File: src/rtl/pong_rally_ctrl.sv
// Pong rally sequencer: detects wall, paddle and goal events on the ball position and
// issues held bounce commands to the ball engine, keeps score and times the serve pause.
module pong_rally_ctrl #(
   parameter int unsigned SCREEN_X     = 640,
   parameter int unsigned SCREEN_Y     = 480,
   parameter int unsigned BALL_SIZE    = 12,
   parameter int unsigned PAD_W        = 8,
   parameter int unsigned PAD_H        = 64,
   parameter int unsigned LPAD_X       = 20,
   parameter int unsigned RPAD_X       = 620,
   parameter int unsigned WALL_T       = 2,
   parameter int unsigned SERVE_CYCLES = 25000000,
   parameter int unsigned WIN_SCORE    = 9
) (
   input  logic       clock,
   input  logic       reset,
   input  logic       start,
   input  logic [9:0] ball_x,
   input  logic [9:0] ball_y,
   input  logic [9:0] paddle_l_y,
   input  logic [9:0] paddle_r_y,
   output logic [1:0] bounce,
   output logic [3:0] score_l,
   output logic [3:0] score_r,
   output logic       point_l,
   output logic       point_r,
   output logic       game_over
);

   typedef enum logic [2:0] {S_IDLE, S_SERVE, S_PLAY, S_HOLD, S_GAME_OVER} state_t;

   localparam logic [1:0]  CMD_NONE  = 2'b00;
   localparam logic [1:0]  CMD_PAD   = 2'b01;
   localparam logic [1:0]  CMD_WALL  = 2'b10;
   localparam logic [1:0]  CMD_SERVE = 2'b11;

   localparam logic [10:0] BSZ       = 11'(BALL_SIZE);
   localparam logic [10:0] PH        = 11'(PAD_H);
   localparam logic [10:0] WALL_LO   = 11'(WALL_T);
   localparam logic [10:0] WALL_HI   = 11'(SCREEN_Y - WALL_T);
   localparam logic [10:0] PAD_L_LO  = 11'(LPAD_X);
   localparam logic [10:0] PAD_L_HI  = 11'(LPAD_X + PAD_W);
   localparam logic [10:0] PAD_R_LO  = 11'(RPAD_X);
   localparam logic [10:0] PAD_R_HI  = 11'(RPAD_X + PAD_W);
   localparam logic [10:0] GOAL_X    = 11'(SCREEN_X);
   localparam logic [24:0] SERVE_END = 25'(SERVE_CYCLES - 1);
   localparam logic [3:0]  WIN       = 4'(WIN_SCORE);

   state_t      state, state_d;
   logic [1:0]  bounce_d;
   logic [3:0]  score_l_d, score_r_d;
   logic        point_l_d, point_r_d, game_over_d;
   logic [24:0] serve_cnt, serve_cnt_d;
   logic        mask_pad, mask_pad_d, mask_wall, mask_wall_d;
   logic [9:0]  lat_x, lat_x_d, lat_y, lat_y_d;

   // Sums are widened to 11 bits so edge-of-screen positions never wrap.
   logic [10:0] bx, by, bx_end, by_end, pl_top, pr_top, pl_bot, pr_bot;
   logic        hit_wall, hit_pad_l, hit_pad_r, hit_pad, goal_l, goal_r, moved;

   assign bx     = {1'b0, ball_x};
   assign by     = {1'b0, ball_y};
   assign bx_end = bx + BSZ;
   assign by_end = by + BSZ;
   assign pl_top = {1'b0, paddle_l_y};
   assign pr_top = {1'b0, paddle_r_y};
   assign pl_bot = pl_top + PH;
   assign pr_bot = pr_top + PH;

   assign hit_wall  = (by <= WALL_LO) || (by_end >= WALL_HI);
   assign hit_pad_l = (bx <= PAD_L_HI) && (bx > PAD_L_LO) && (by_end > pl_top) && (by < pl_bot);
   assign hit_pad_r = (bx_end >= PAD_R_LO) && (bx_end < PAD_R_HI) && (by_end > pr_top) && (by < pr_bot);
   assign hit_pad   = hit_pad_l || hit_pad_r;
   assign goal_r    = bx_end >= GOAL_X;
   assign goal_l    = ball_x == 10'd0;
   assign moved     = (ball_x != lat_x) || (ball_y != lat_y);

   // NOTE: sequential state uses non-blocking assignments so every register samples
   // the pre-edge values regardless of statement order.
   always_ff @(posedge clock) begin
      if (reset) begin
         state     <= S_IDLE;
         bounce    <= CMD_SERVE;
         score_l   <= '0;
         score_r   <= '0;
         point_l   <= 1'b0;
         point_r   <= 1'b0;
         game_over <= 1'b0;
         serve_cnt <= '0;
         mask_pad  <= 1'b0;
         mask_wall <= 1'b0;
         lat_x     <= '0;
         lat_y     <= '0;
      end else begin
         state     <= state_d;
         bounce    <= bounce_d;
         score_l   <= score_l_d;
         score_r   <= score_r_d;
         point_l   <= point_l_d;
         point_r   <= point_r_d;
         game_over <= game_over_d;
         serve_cnt <= serve_cnt_d;
         mask_pad  <= mask_pad_d;
         mask_wall <= mask_wall_d;
         lat_x     <= lat_x_d;
         lat_y     <= lat_y_d;
      end
   end

   // NOTE: every signal gets a default before the case so no path leaves one
   // unassigned, which would infer a latch.
   always_comb begin
      state_d     = state;
      bounce_d    = bounce;
      score_l_d   = score_l;
      score_r_d   = score_r;
      point_l_d   = 1'b0;
      point_r_d   = 1'b0;
      game_over_d = game_over;
      serve_cnt_d = serve_cnt;
      mask_pad_d  = mask_pad && hit_pad;
      mask_wall_d = mask_wall && hit_wall;
      lat_x_d     = lat_x;
      lat_y_d     = lat_y;

      case (state)
         S_IDLE: begin
            bounce_d = CMD_SERVE;
            if (start) begin
               state_d     = S_SERVE;
               serve_cnt_d = '0;
            end
         end
         S_SERVE: begin
            bounce_d = CMD_SERVE;
            if (serve_cnt == SERVE_END) begin
               state_d     = S_PLAY;
               bounce_d    = CMD_NONE;
               serve_cnt_d = '0;
               mask_pad_d  = 1'b0;
               mask_wall_d = 1'b0;
            end else begin
               serve_cnt_d = serve_cnt + 25'd1;
            end
         end
         S_PLAY: begin
            bounce_d = CMD_NONE;
            lat_x_d  = ball_x;
            lat_y_d  = ball_y;
            if (goal_r) begin
               score_l_d = (score_l == WIN) ? score_l : score_l + 4'd1;
               point_l_d = 1'b1;
               bounce_d  = CMD_SERVE;
               state_d   = S_HOLD;
            end else if (goal_l) begin
               score_r_d = (score_r == WIN) ? score_r : score_r + 4'd1;
               point_r_d = 1'b1;
               bounce_d  = CMD_SERVE;
               state_d   = S_HOLD;
            end else if (hit_pad && !mask_pad) begin
               bounce_d = CMD_PAD;
               state_d  = S_HOLD;
            end else if (hit_wall && !mask_wall) begin
               bounce_d = CMD_WALL;
               state_d  = S_HOLD;
            end
         end
         S_HOLD: begin
            // The held command itself tells which class of event is being consumed.
            if (moved) begin
               case (bounce)
                  CMD_PAD: begin
                     mask_pad_d = 1'b1;
                     bounce_d   = CMD_NONE;
                     state_d    = S_PLAY;
                  end
                  CMD_WALL: begin
                     mask_wall_d = 1'b1;
                     bounce_d    = CMD_NONE;
                     state_d     = S_PLAY;
                  end
                  default: begin
                     if (score_l == WIN || score_r == WIN) begin
                        state_d     = S_GAME_OVER;
                        game_over_d = 1'b1;
                     end else begin
                        state_d     = S_SERVE;
                        serve_cnt_d = '0;
                     end
                  end
               endcase
            end
         end
         S_GAME_OVER: begin
            bounce_d    = CMD_SERVE;
            game_over_d = 1'b1;
            if (start) begin
               score_l_d   = '0;
               score_r_d   = '0;
               game_over_d = 1'b0;
               state_d     = S_SERVE;
               serve_cnt_d = '0;
            end
         end
         default: state_d = S_IDLE;
      endcase
   end

endmodule

File: config.mk
export PLATFORM = ihp-sg13g2
export DESIGN_NAME = pong_rally_ctrl
export DESIGN_NICKNAME = d
export VERILOG_FILES = /design/src/rtl/pong_rally_ctrl.sv
export SDC_FILE = /design/constraint.sdc
export NUM_CORES = 1
export LEC_CHECK = 0
export BUFFER_PORTS_ARGS = -buffer_cell sg13g2_buf_2
export CORE_ASPECT_RATIO = 0.9
export CORE_MARGIN = 20
export CORE_UTILIZATION = 40
export DETAILED_ROUTE_END_ITERATION = 12
export PLACE_DENSITY_LB_ADDON = 0.25
export SYNTH_ARGS = -nofsm -noshare
export SYNTH_HDL_FRONTEND = slang
export SYNTH_SLANG_ARGS = --single-unit
File: constraint.sdc
create_clock -name clock -period 2.3 [get_ports clock]
set_clock_uncertainty 0.2 [all_clocks]
set_input_delay 0.46 -clock clock [delete_from_list [all_inputs] [get_ports clock]]
set_output_delay 0.46 -clock clock [all_outputs]
set_load 0.05 [all_outputs]
Yosys cells after proc, flatten, opt, wreduce, memory -nomap -nowiden

Cells that the tools add are included.

Register bits: 63
Word-level logic and storage cells: 135
Bits of input ports: 43
Output and inout bits: 13
ROM bits: 0
Memories: 0
Latch bits: 0
RAM bits: 0

Equal/unequal tests: 25
Mux-type cells: 47
Reductions and logical operators: 32
$lt $le $gt $ge: 11
Div/mod/pow operators: 0
Bitwise gates (word level): 1
$add $sub $neg: 7
Shifts and indexed selects: 0
Multiply operators: 0

Operators with widths:

| cell                                                                 | count |
|---|---|
| 2-to-1 mux 25 bit                                                    | 5 |
| one-hot mux 25 bit (3 select lines)                                  | 1 |
| 2-to-1 mux 3 bit                                                     | 9 |
| adder 25 x 1 -> 25 bit (second input constant)                       | 1 |
| equality test 25 bit (second input constant)                         | 1 |
| 2-to-1 mux 4 bit                                                     | 6 |
| != test 2 bit (second input constant)                                | 12 |
| adder 10 x 4 -> 11 bit (second input constant)                       | 2 |
| adder 10 x 7 -> 11 bit (second input constant)                       | 2 |
| greater-or-equal comparator 11 x 10 -> 1 bit (second input constant) | 2 |
| greater-than comparator 11 x 10 -> 1 bit                             | 2 |
| < comparator 10 x 11 -> 1 bit                                        | 2 |
| != test 10 bit                                                       | 2 |
| one-hot mux 4 bit (2 select lines)                                   | 2 |
| 2-to-1 mux 2 bit                                                     | 7 |
| 2-to-1 mux 1 bit                                                     | 12 |
| one-hot mux 3 bit (4 select lines)                                   | 1 |
| AND reduction 4 bit                                                  | 3 |
| greater-or-equal comparator 11 x 9 -> 1 bit (second input constant)  | 1 |
| < comparator 11 x 10 -> 1 bit (second input constant)                | 1 |
| greater-than comparator 10 x 5 -> 1 bit (second input constant)      | 1 |
| <= comparator 10 x 2 -> 1 bit (second input constant)                | 1 |
| <= comparator 10 x 5 -> 1 bit (second input constant)                | 1 |
| logical AND 1 bit                                                    | 10 |
| 23 further kinds                                                     | 36 |

Depth between registers and ports, before layout

Gate-level depths: netlist of the first run.

Word-level depth: 11
Mapped depth: 11
Depth with buffers taken out: 8

Worst setup path after synthesis of the first run

Ideal clock, no wire load.

Kind: input port to flip-flop
Start point: input ball_y[2]
End point: register bounce[1]
Stages on the path: 10
Path buffers: 2
Setup time: 0.117 ns
Arrival: 1.550 ns
Slack: 0.433 ns
Required time: 1.983 ns
Cell sequence: buf_8 > or2_1 > buf_2 > a22oi_1 > a221oi_1 > a221oi_1 > a221oi_1 > nor3_2 > o21ai_1 > a21o_1

Word-level cells in the longest chain between the ends: 10
Elaborated cells between the ends (all ways): 24
Those cells by class: add/sub (1); order compare (6); eq/ne (2); mux (5); reduce/logical (10)

Ends and longest elaborated chain:

| what                                                        | RTL line | text |
|---|---|---|
| from (decl)                                                 | 19       | `input logic [9:0] ball_y,` |
| adder 10 x 4 -> 11 bit                                      | 64       | `assign by_end = by + BSZ;` |
| greater-than comparator 11 x 10 -> 1 bit (on tied branches) | 71, 72   |  |
| logical AND 1 bit (on tied branches) (2 in a row)           | 71, 72   |  |
| logical OR 1 bit                                            | 73       | `assign hit_pad = hit_pad_l \|\| hit_pad_r;` |
| logical AND 1 bit                                           | 160      | `end else if (hit_pad && !mask_pad) begin` |
| 2-to-1 mux 2 bit                                            | 160      |  |
| 2-to-1 mux 2 bit                                            | 155      | `end else if (goal_l) begin` |
| 2-to-1 mux 2 bit                                            | 150      | `if (goal_r) begin` |
| one-hot mux 2 bit (4 select lines)                          | 126      | `case (state)` |
| to (signal assigned)                                        | 96       | `bounce <= bounce_d;` |
| to (decl)                                                   | 22       | `output logic [1:0] bounce,` |

Several ways; a longest one is shown, not always the timed one.
A chain may end at the register's enable or synchronous reset.

Worst setup path in the final report of the first run

Start point: register bounce[0]
End point: register serve_cnt[10]

Word-level cells in the longest chain between the ends: 4
Elaborated cells between the ends (all ways): 5
Those cells by class: eq/ne (3); reduce/logical (2)

Ends and longest elaborated chain:

| what                                                                | RTL line | text |
|---|---|---|
| equality test 2 bit or equality test 2 x 1 -> 1 bit (tied branches) | 171      | `case (bounce)` |
| OR reduction 2 bit (no source line) (*)                             | -        |  |
| != test 2 bit (no source line) (*)                                  | -        |  |
| AND reduction 5 bit (no source line) (*)                            | -        |  |
| to (signal assigned)                                                | 102      | `serve_cnt <= serve_cnt_d;` |
| to (decl)                                                           | 53       | `logic [24:0] serve_cnt, serve_cnt_d;` |

Every way passes the cells marked *; elsewhere a longest branch is shown, timed or not.

==> key figures, run 1 <==
Detailed routing
  – Metal4 wire len: 419 um
  – Drt pass-1 iters: 4
  – Routed vias/inst: 6.060
  – Antenna Nets Post-Route: 0
  – Starting DRT DRC Count: 265
  – Total number of vias: 4575
  – Metal2 wire length: 9209 um
  – Drc violations: 0
  – Post-Route WL: 17130 um
  – WL/cell: 22.68 um
  – Metal3 wire length: 7497 um

Setup path
  – Critical path required time: 2.28 ns
  – Crit-path cells: xor2_1, a221oi_1, nor2_1, a221oi_1, buf_1, nand4_1, nor3_2, xnor2_1, nor2_1
  – Startpoint Class: flop
  – CP Data Arrival Time: 2.03 ns
  – Max FO, Critical Path: 7
  – WS Path Type: flop to flop
  – CP max stage cell: a221oi_1
  – Crit path largest cell delay: 0.29 ns
  – Crit end category: flop
  – R2r setup slk: 0.25 ns

Synthesis
  – Synth warn: 1
  – Seq/Total Area, Yosys: 35.56%
  – Synth area leader: dfrbpq_1
  – Synthesized instance count: 624
  – Count leader, synth: nand2_1
  – Ranking of synthesized cells by area: dfrbpq_1 36%, nand2_1 6.7%, a21oi_1 5.7%
  – Commonest cells post-synth: 80 x nand2_1, 63 x dfrbpq_1, 55 x a21oi_1, 42 x nor2_1, 35 x o21ai_1
  – Ys flop type: dfrbpq_1
  – Avg Synthesized Cell Area: 13.91 um2
  – Flops & latches, synth: 63
  – Post-synthesis cell type count: 41
  – Yosys top cell area share: 35.56%
  – Cell Area, Synth: 0.008680 mm2

Timing
  – Ratio of final minimum period to clock period: 89.14%
  – Slew @ Worst Pin: 0.4192 ns
  – Final hold viol count: 0
  – Crit path time final: 2.050 ns
  – Pins over their slew limit: 0
  – Max-fanout violation count: 1
  – Setup TNS: 0 ns
  – Max Clk Rate: 487.8 MHz
  – # setup viols final: 0
  – RSZ-0062 raised after global routing: no
  – Relative slew slack: 83.28%
  – WHS: 0.1069 ns

Power and ir drop
  – Leakage power: 728.5 nW
  – Power share of the combinational group: 7.8%
  – Clock network fraction of total power: 45.3%
  – Switching Fraction: 17.54%
  – P_sw: 556.8 uW
  – PwrDens: 311.6 mW/mm2
  – Worst vdd ir: 4.783 mV
  – Internal power: 2.617 mW
  – Sequential share of power: 46.8%

Floorplanning
  – Tapcells: 0
  – Initial Utilization: 41.14%
  – # rows: 36
  – Core area: 0.02110 mm2
  – Die X: 195.3 um
  – Chip Height: 179.8 um
  – # IOs: 56
  – Die ar.: 0.03510 mm2

Clocking
  – Clock insertion delay at the later pin of the skew report: 0.30 ns
  – Clock Path Buffers: 2
  – Post-cts repair resize count: 0
  – Clock transition at the registers of the reported paths: 0.03 ns
  – CTS tree: built
  – Sink Count: 63
  – Htree depth: 4
  – CTS root buf: buf_8
  – Hold_buf cts: 0
  – Postcts setup bufs: 0
  – Inserted Clock Buffers: 17

Global routing
  – Pin count of the biggest net entering global routing: 17
  – Vias in the first global route: 4545
  – GR Util Metal3: 10.45%
  – GRT Metal4 Usage: 0%
  – Metal2 Use GR: 17.16%
  – First-pass GRT wire length: 27300 um
  – GR Overflow Total: 0
  – GRT Total Usage: 6.680%
  – Initial antenna violation count: 0
  – Gr busiest metal: Metal2

Cells and area
  – Multi-input gate area: 0.004913 mm2
  – Antenna diodes: 0
  – Layout Nets: 799
  – Layout fillers: 1281
  – Reg area: 0.003086 mm2
  – P&R area growth vs syn: 17.39%
  – Layout cell share with drive strength beyond 1: 13.25%

Outcome
  – Status: complete, but fails checks
  – Violated checks: fanout limit

Place
  – GP Congestion: 0.5208
  – IO buf count: 55
  – Post-DP HPWL: 13670 um

Hold path
  – Worst min path class: flop to flop

Flow run
  – Max-cap violations: 0
==> layer usage <==
layer,share of wire [%],vias up
Metal1,-,2407
Metal2,54,2078
Metal3,44,90
Metal4,2.4,0
Metal5,0,-
==> worst max-delay path, delay by kind of cell (launching register included) <==
kind | cells | cell delay (ns)
compound gates | 2 | 0.52
simple gates | 4 | 0.46
xor+xnor | 2 | 0.27
flops | 1 | 0.25
buf+inv | 1 | 0.23
==> layout by cell type, fill, tap and decap left out, types with 8 or more instances in the layout <==
cell      netlist  layout
nand2_1        80      80
dfrbpq_1       63      63
tiehi           1      63
buf_2          13      58
a21oi_1        55      55
nor2_1         42      42
buf_1          22      39
o21ai_1        35      35
xnor2_1        33      33
inv_1          29      30
nand3_1        26      26
nand2b_1       23      23
a221oi_1       21      21
nand4_1        20      20
nor2b_1        19      19
a21o_1         17      17
buf_16          1      16
nor3_1         14      14
xor2_1         14      14
nor2_2         12      12
nor4_1         10      10
and2_1          9       9
a22oi_1         9       9
or2_1           8       8
==> final timing paths <==
check / start / endpoint / cells after the start
min reg2reg: lat_x[3]$_SDFFE_PP0P_ / lat_x[3]$_SDFFE_PP0P_ / 2
max: bounce[0]$_SDFFE_PP1P_ / serve_cnt[10]$_SDFFE_PP0P_ / 9
min: lat_x[3]$_SDFFE_PP0P_ / lat_x[3]$_SDFFE_PP0P_ / 2
max reg2reg: bounce[0]$_SDFFE_PP1P_ / serve_cnt[10]$_SDFFE_PP0P_ / 9
==> final cells by class <==
class / count / share of cell area [%]
clock buffers: 17 / 7.354
repair buffers: 97 / 7.942
inverters: 30 / 1.656
tie cells: 63 / 4.487
flip-flops and latches: 63 / 30.29
clock inverters: 1 / 0.05342
multi-input cells: 484 / 48.22
==> stage by stage <==
stage | util [%] | total power [mW] | area (um2) | std cells | worst slack (ns)
final | 48.30 | 3.175 | 10190 | 755 | 0.2499
after detailed placement | 44.72 | 1.744 | 9435 | 737 | 0.04158
after CTS | 48.30 | 3.197 | 10190 | 755 | 0.2248
after global placement | 44.72 | 1.738 | 9435 | 737 | 0.07353
after global routing | 48.30 | 3.276 | 10190 | 755 | 0.07268
after floorplan | - | 1.679 | 9130 | 686 | 0.4325
==> power groups by stage <==
stage	logic (mW)	registers, mW	clock network [mW]
after CTS	0.246	1.49	1.47
after global placement	0.239	1.50	0
after floorplan	0.182	1.50	0
final	0.249	1.49	1.44
after global routing	0.276	1.49	1.51
after detailed placement	0.245	1.50	0
==> logic make-up after synthesis <==
logic type,count (synthesis),share of synthesized area (%)
mux,6,1.254
xor+xnor,47,7.860
buf+inv,76,7.755
flops,63,35.56
other cells,1,0.08362
simple gates,292,30.62
compound gates,139,16.87
==> sequential cells by signal, indices dropped and copies added (netlist names) <==
signal / count
serve_cnt: 25
lat_x: 10
lat_y: 10
score_l: 4
score_r: 4
state: 3
bounce: 2
game_over: 1
mask_pad: 1
mask_wall: 1
point_l: 1
point_r: 1
No activity file was read; power rests on OpenSTA's default activity.
==> inputs of run 2 (changes only) <==
--- a/config.mk
+++ b/config.mk
@@ -8,7 +8,7 @@
 export BUFFER_PORTS_ARGS = -buffer_cell sg13g2_buf_2
 export CORE_ASPECT_RATIO = 0.9
 export CORE_MARGIN = 20
-export CORE_UTILIZATION = 40
+export CORE_UTILIZATION = 55
 export DETAILED_ROUTE_END_ITERATION = 12
 export PLACE_DENSITY_LB_ADDON = 0.25
 export SYNTH_ARGS = -nofsm -noshare
==> run 2 against run 1 <==
  * The flow still finishes with violations (fanout limit)
  * Fmax up 6.2%
  * Routed wire length is 1.2% lower
  * Critical path depth increased by 2
  * Largest power group unchanged
  * Cell area decreased by 3.3%
  * Critical path type is now primary input to flop
  * Highest routed layer unchanged
==> key figures, run 2 (synthesis gave the netlist of run 1 again) <==
Outcome
  – Status: complete, but fails checks (unchanged)
  – Violated checks: fanout limit (unchanged)

Timing
  – Ratio of final minimum period to clock period: 83.90% (was 89.14%)
  – Setup TNS: 0 ns (unchanged)
  – Crit path time final: 1.930 ns (was 2.050 ns)
  – # setup viols final: 0 (unchanged)
  – Max-fanout violation count: 1 (unchanged)
  – RSZ-0062 raised after global routing: no (unchanged)
  – Relative slew slack: 82.25% (was 83.28%)
  – Final hold viol count: 0 (unchanged)
  – Pins over their slew limit: 0 (unchanged)
  – Max Clk Rate: 518.2 MHz (was 487.8 MHz)
  – Slew @ Worst Pin: 0.4450 ns (was 0.4192 ns)

Detailed routing
  – Post-Route WL: 16930 um (was 17130 um)
  – Total number of vias: 4590 (was 4575)
  – WL/cell: 22.33 um (was 22.68 um)
  – Drc violations: 0 (unchanged)
  – Antenna Nets Post-Route: 0 (unchanged)
  – Routed vias/inst: 6.055 (was 6.060)
  – Drt pass-1 iters: 4 (unchanged)
  – Starting DRT DRC Count: 280 (was 265)

Setup path
  – CP Data Arrival Time: 1.94 ns (was 2.03 ns)
  – R2R Path Start: serve_cnt[0]$_SDFFE_PP0P_ (was bounce[0]$_SDFFE_PP1P_)
  – Startpoint Class: primary input (was flop)
  – Critical path required time: 2.31 ns (was 2.28 ns)
  – Crit end category: flop (unchanged)
  – Cells on worst reg2reg path: 9 (unchanged)
  – Max FO, Critical Path: 7 (unchanged)
  – Worst R2R End: bounce[1]$_SDFFE_PP1P_ (was serve_cnt[10]$_SDFFE_PP0P_)
  – WS Path Type: primary input to flop (was flop to flop)
  – R2r setup slk: 0.40 ns (was 0.25 ns)

Global routing
  – GR Overflow Total: 0 (unchanged)
  – Initial antenna violation count: 0 (unchanged)
  – Gr busiest metal: Metal2 (unchanged)
  – First-pass GRT wire length: 28070 um (was 27300 um)
  – GRT Metal4 Usage: 0.1928% (was 0%)
  – Vias in the first global route: 4629 (was 4545)
  – Metal2 Use GR: 20.88% (was 17.16%)
  – GR Util Metal3: 14.00% (was 10.45%)
  – Pin count of the biggest net entering global routing: 17 (unchanged)
  – GRT Total Usage: 8.613% (was 6.680%)

Floorplanning
  – Initial Utilization: 57.99% (was 41.14%)
  – Chip Height: 159.2 um (was 179.8 um)
  – Die ar.: 0.02745 mm2 (was 0.03510 mm2)
  – # rows: 30 (was 36)
  – # IOs: 56 (unchanged)
  – Die X: 172.4 um (was 195.3 um)
  – Core area: 0.01497 mm2 (was 0.02110 mm2)
  – Tapcells: 0 (unchanged)

Cells and area
  – Most flops, register: serve_cnt (unchanged)
  – Antenna diodes: 0 (unchanged)
  – Layout cell share with drive strength beyond 1: 13.06% (was 13.25%)
  – Commonest non-fill, non-tap cell in the layout: nand2_1 (unchanged)
  – Layout Nets: 802 (was 799)
  – Non-filler cells in the finished layout: 758 (was 755)
  – Fin util: 65.85% (was 48.30%)
  – Max reg flops: 25 (unchanged)
  – P&R area growth vs syn: 13.57% (was 17.39%)
  – Most frequent cells in the layout: 80 x nand2_1, 63 x dfrbpq_1, 63 x tiehi, 56 x buf_2, 55 x a21oi_1 (was 80 x nand2_1, 63 x dfrbpq_1, 63 x tiehi, 58 x buf_2, 55 x a21oi_1)
  – Biggest regs: serve_cnt: 25 flops, lat_x: 10 flops, lat_y: 10 flops (unchanged)

Clocking
  – Clock insertion delay at the later pin of the skew report: 0.33 ns (was 0.30 ns)
  – Postcts setup bufs: 0 (unchanged)
  – CTS root buf: buf_4 (was buf_8)
  – Clock transition at the registers of the reported paths: 0.03 ns (about the same)
  – Inserted Clock Buffers: 17 (unchanged)
  – Post-cts repair resize count: 0 (unchanged)
  – Hold_buf cts: 0 (unchanged)
  – CTS tree: built (unchanged)
  – Htree depth: 4 (unchanged)
  – Sink Count: 63 (unchanged)
  – Clock Path Buffers: 2 (unchanged)

Flow run
  – Max-cap violations: 0 (unchanged)

Place
  – IO buf count: 55 (unchanged)
  – Post-DP HPWL: 13480 um (was 13670 um)
  – Dpl cells: 740 (was 737)
  – GP Congestion: 0.5144 (was 0.5208)

Power and ir drop
  – Leakage power: 362.3 nW (was 728.5 nW)
  – PwrDens: 260.5 mW/mm2 (was 311.6 mW/mm2)
  – Worst vdd ir: 4.039 mV (was 4.783 mV)

Hold path
  – Hold_sp: reset (was lat_x[3]$_SDFFE_PP0P_)
  – Hold depth: 2 (unchanged)
  – Hold Crit Endpoint: point_l$_SDFF_PP0_ (was lat_x[3]$_SDFFE_PP0P_)
  – Worst min path class: primary input to flop (was flop to flop)
## run 2: cell count changes in the layout (fill, tap and decap cells not counted), sizes merged
cell	change
buf	+3
## run 2: worst max-delay path by stage
stage                           start                    endpoint  slack, ns  cells after the start
3_5_place_dp                ball_y[2]      bounce[1]$_SDFFE_PP1P_        0.1                     11
6_report                    ball_y[2]      bounce[1]$_SDFFE_PP1P_       0.37                     11
3_3_place_gp                ball_y[4]  serve_cnt[15]$_SDFFE_PP0P_       0.16                     11
2_1_floorplan               ball_y[2]      bounce[1]$_SDFFE_PP1P_       0.43                     10
5_1_grt                     ball_y[2]      bounce[1]$_SDFFE_PP1P_       0.21                     11
4_1_cts        bounce[1]$_SDFFE_PP1P_  serve_cnt[15]$_SDFFE_PP0P_       0.41                      9
## run 2: area by class of cell
| cell class | instances | area (um2) |
|---|---|---|
| fillers | 786 | 5111 |
| multi-input cells | 484 | 4913 |
| flip-flops and latches | 63 | 3086 |
| repair buffers | 100 | 834.6 |
| tie cells | 63 | 457.2 |
| clock buffers | 17 | 391.9 |
| inverters | 30 | 168.7 |
| clock inverters | 1 | 5.443 |
## run 2: power by group
group,internal (mW),switching (mW)
combinational,0.0957,0.156
clock,0.524,0.307
sequential,1.48,0.00314
## run 2: critical path: stages
cell	delay [ns]
buf_2	0.09
buf_1	0.16
buf_1	0.15
inv_1	0.05
a221oi_1	0.19
a21oi_1	0.12
o21ai_1	0.12
a21o_1	0.15
a21oi_1	0.09
o21ai_1	0.19
a21o_1	0.16
## run 2: per-stage QoR
step	hold WS (ns)	instance area [um2]	power [mW]	setup slack, ns
2_1_floorplan	0.08734	9130	1.679	0.4325
3_3_place_gp	0.09613	9460	1.737	0.1565
3_5_place_dp	0.1019	9460	1.743	0.09525
4_1_cts	0.06982	9858	2.578	0.4083
5_1_grt	0.06818	9858	2.664	0.2093
6_report	0.08546	9858	2.568	0.3704
## run 2: layer usage
layer	vias up	part of all wire, %	wire, um
Metal5	-	0	0
Metal1	2410	-	-
Metal3	133	44	7529
Metal4	0	4.1	690
Metal2	2047	51	8705
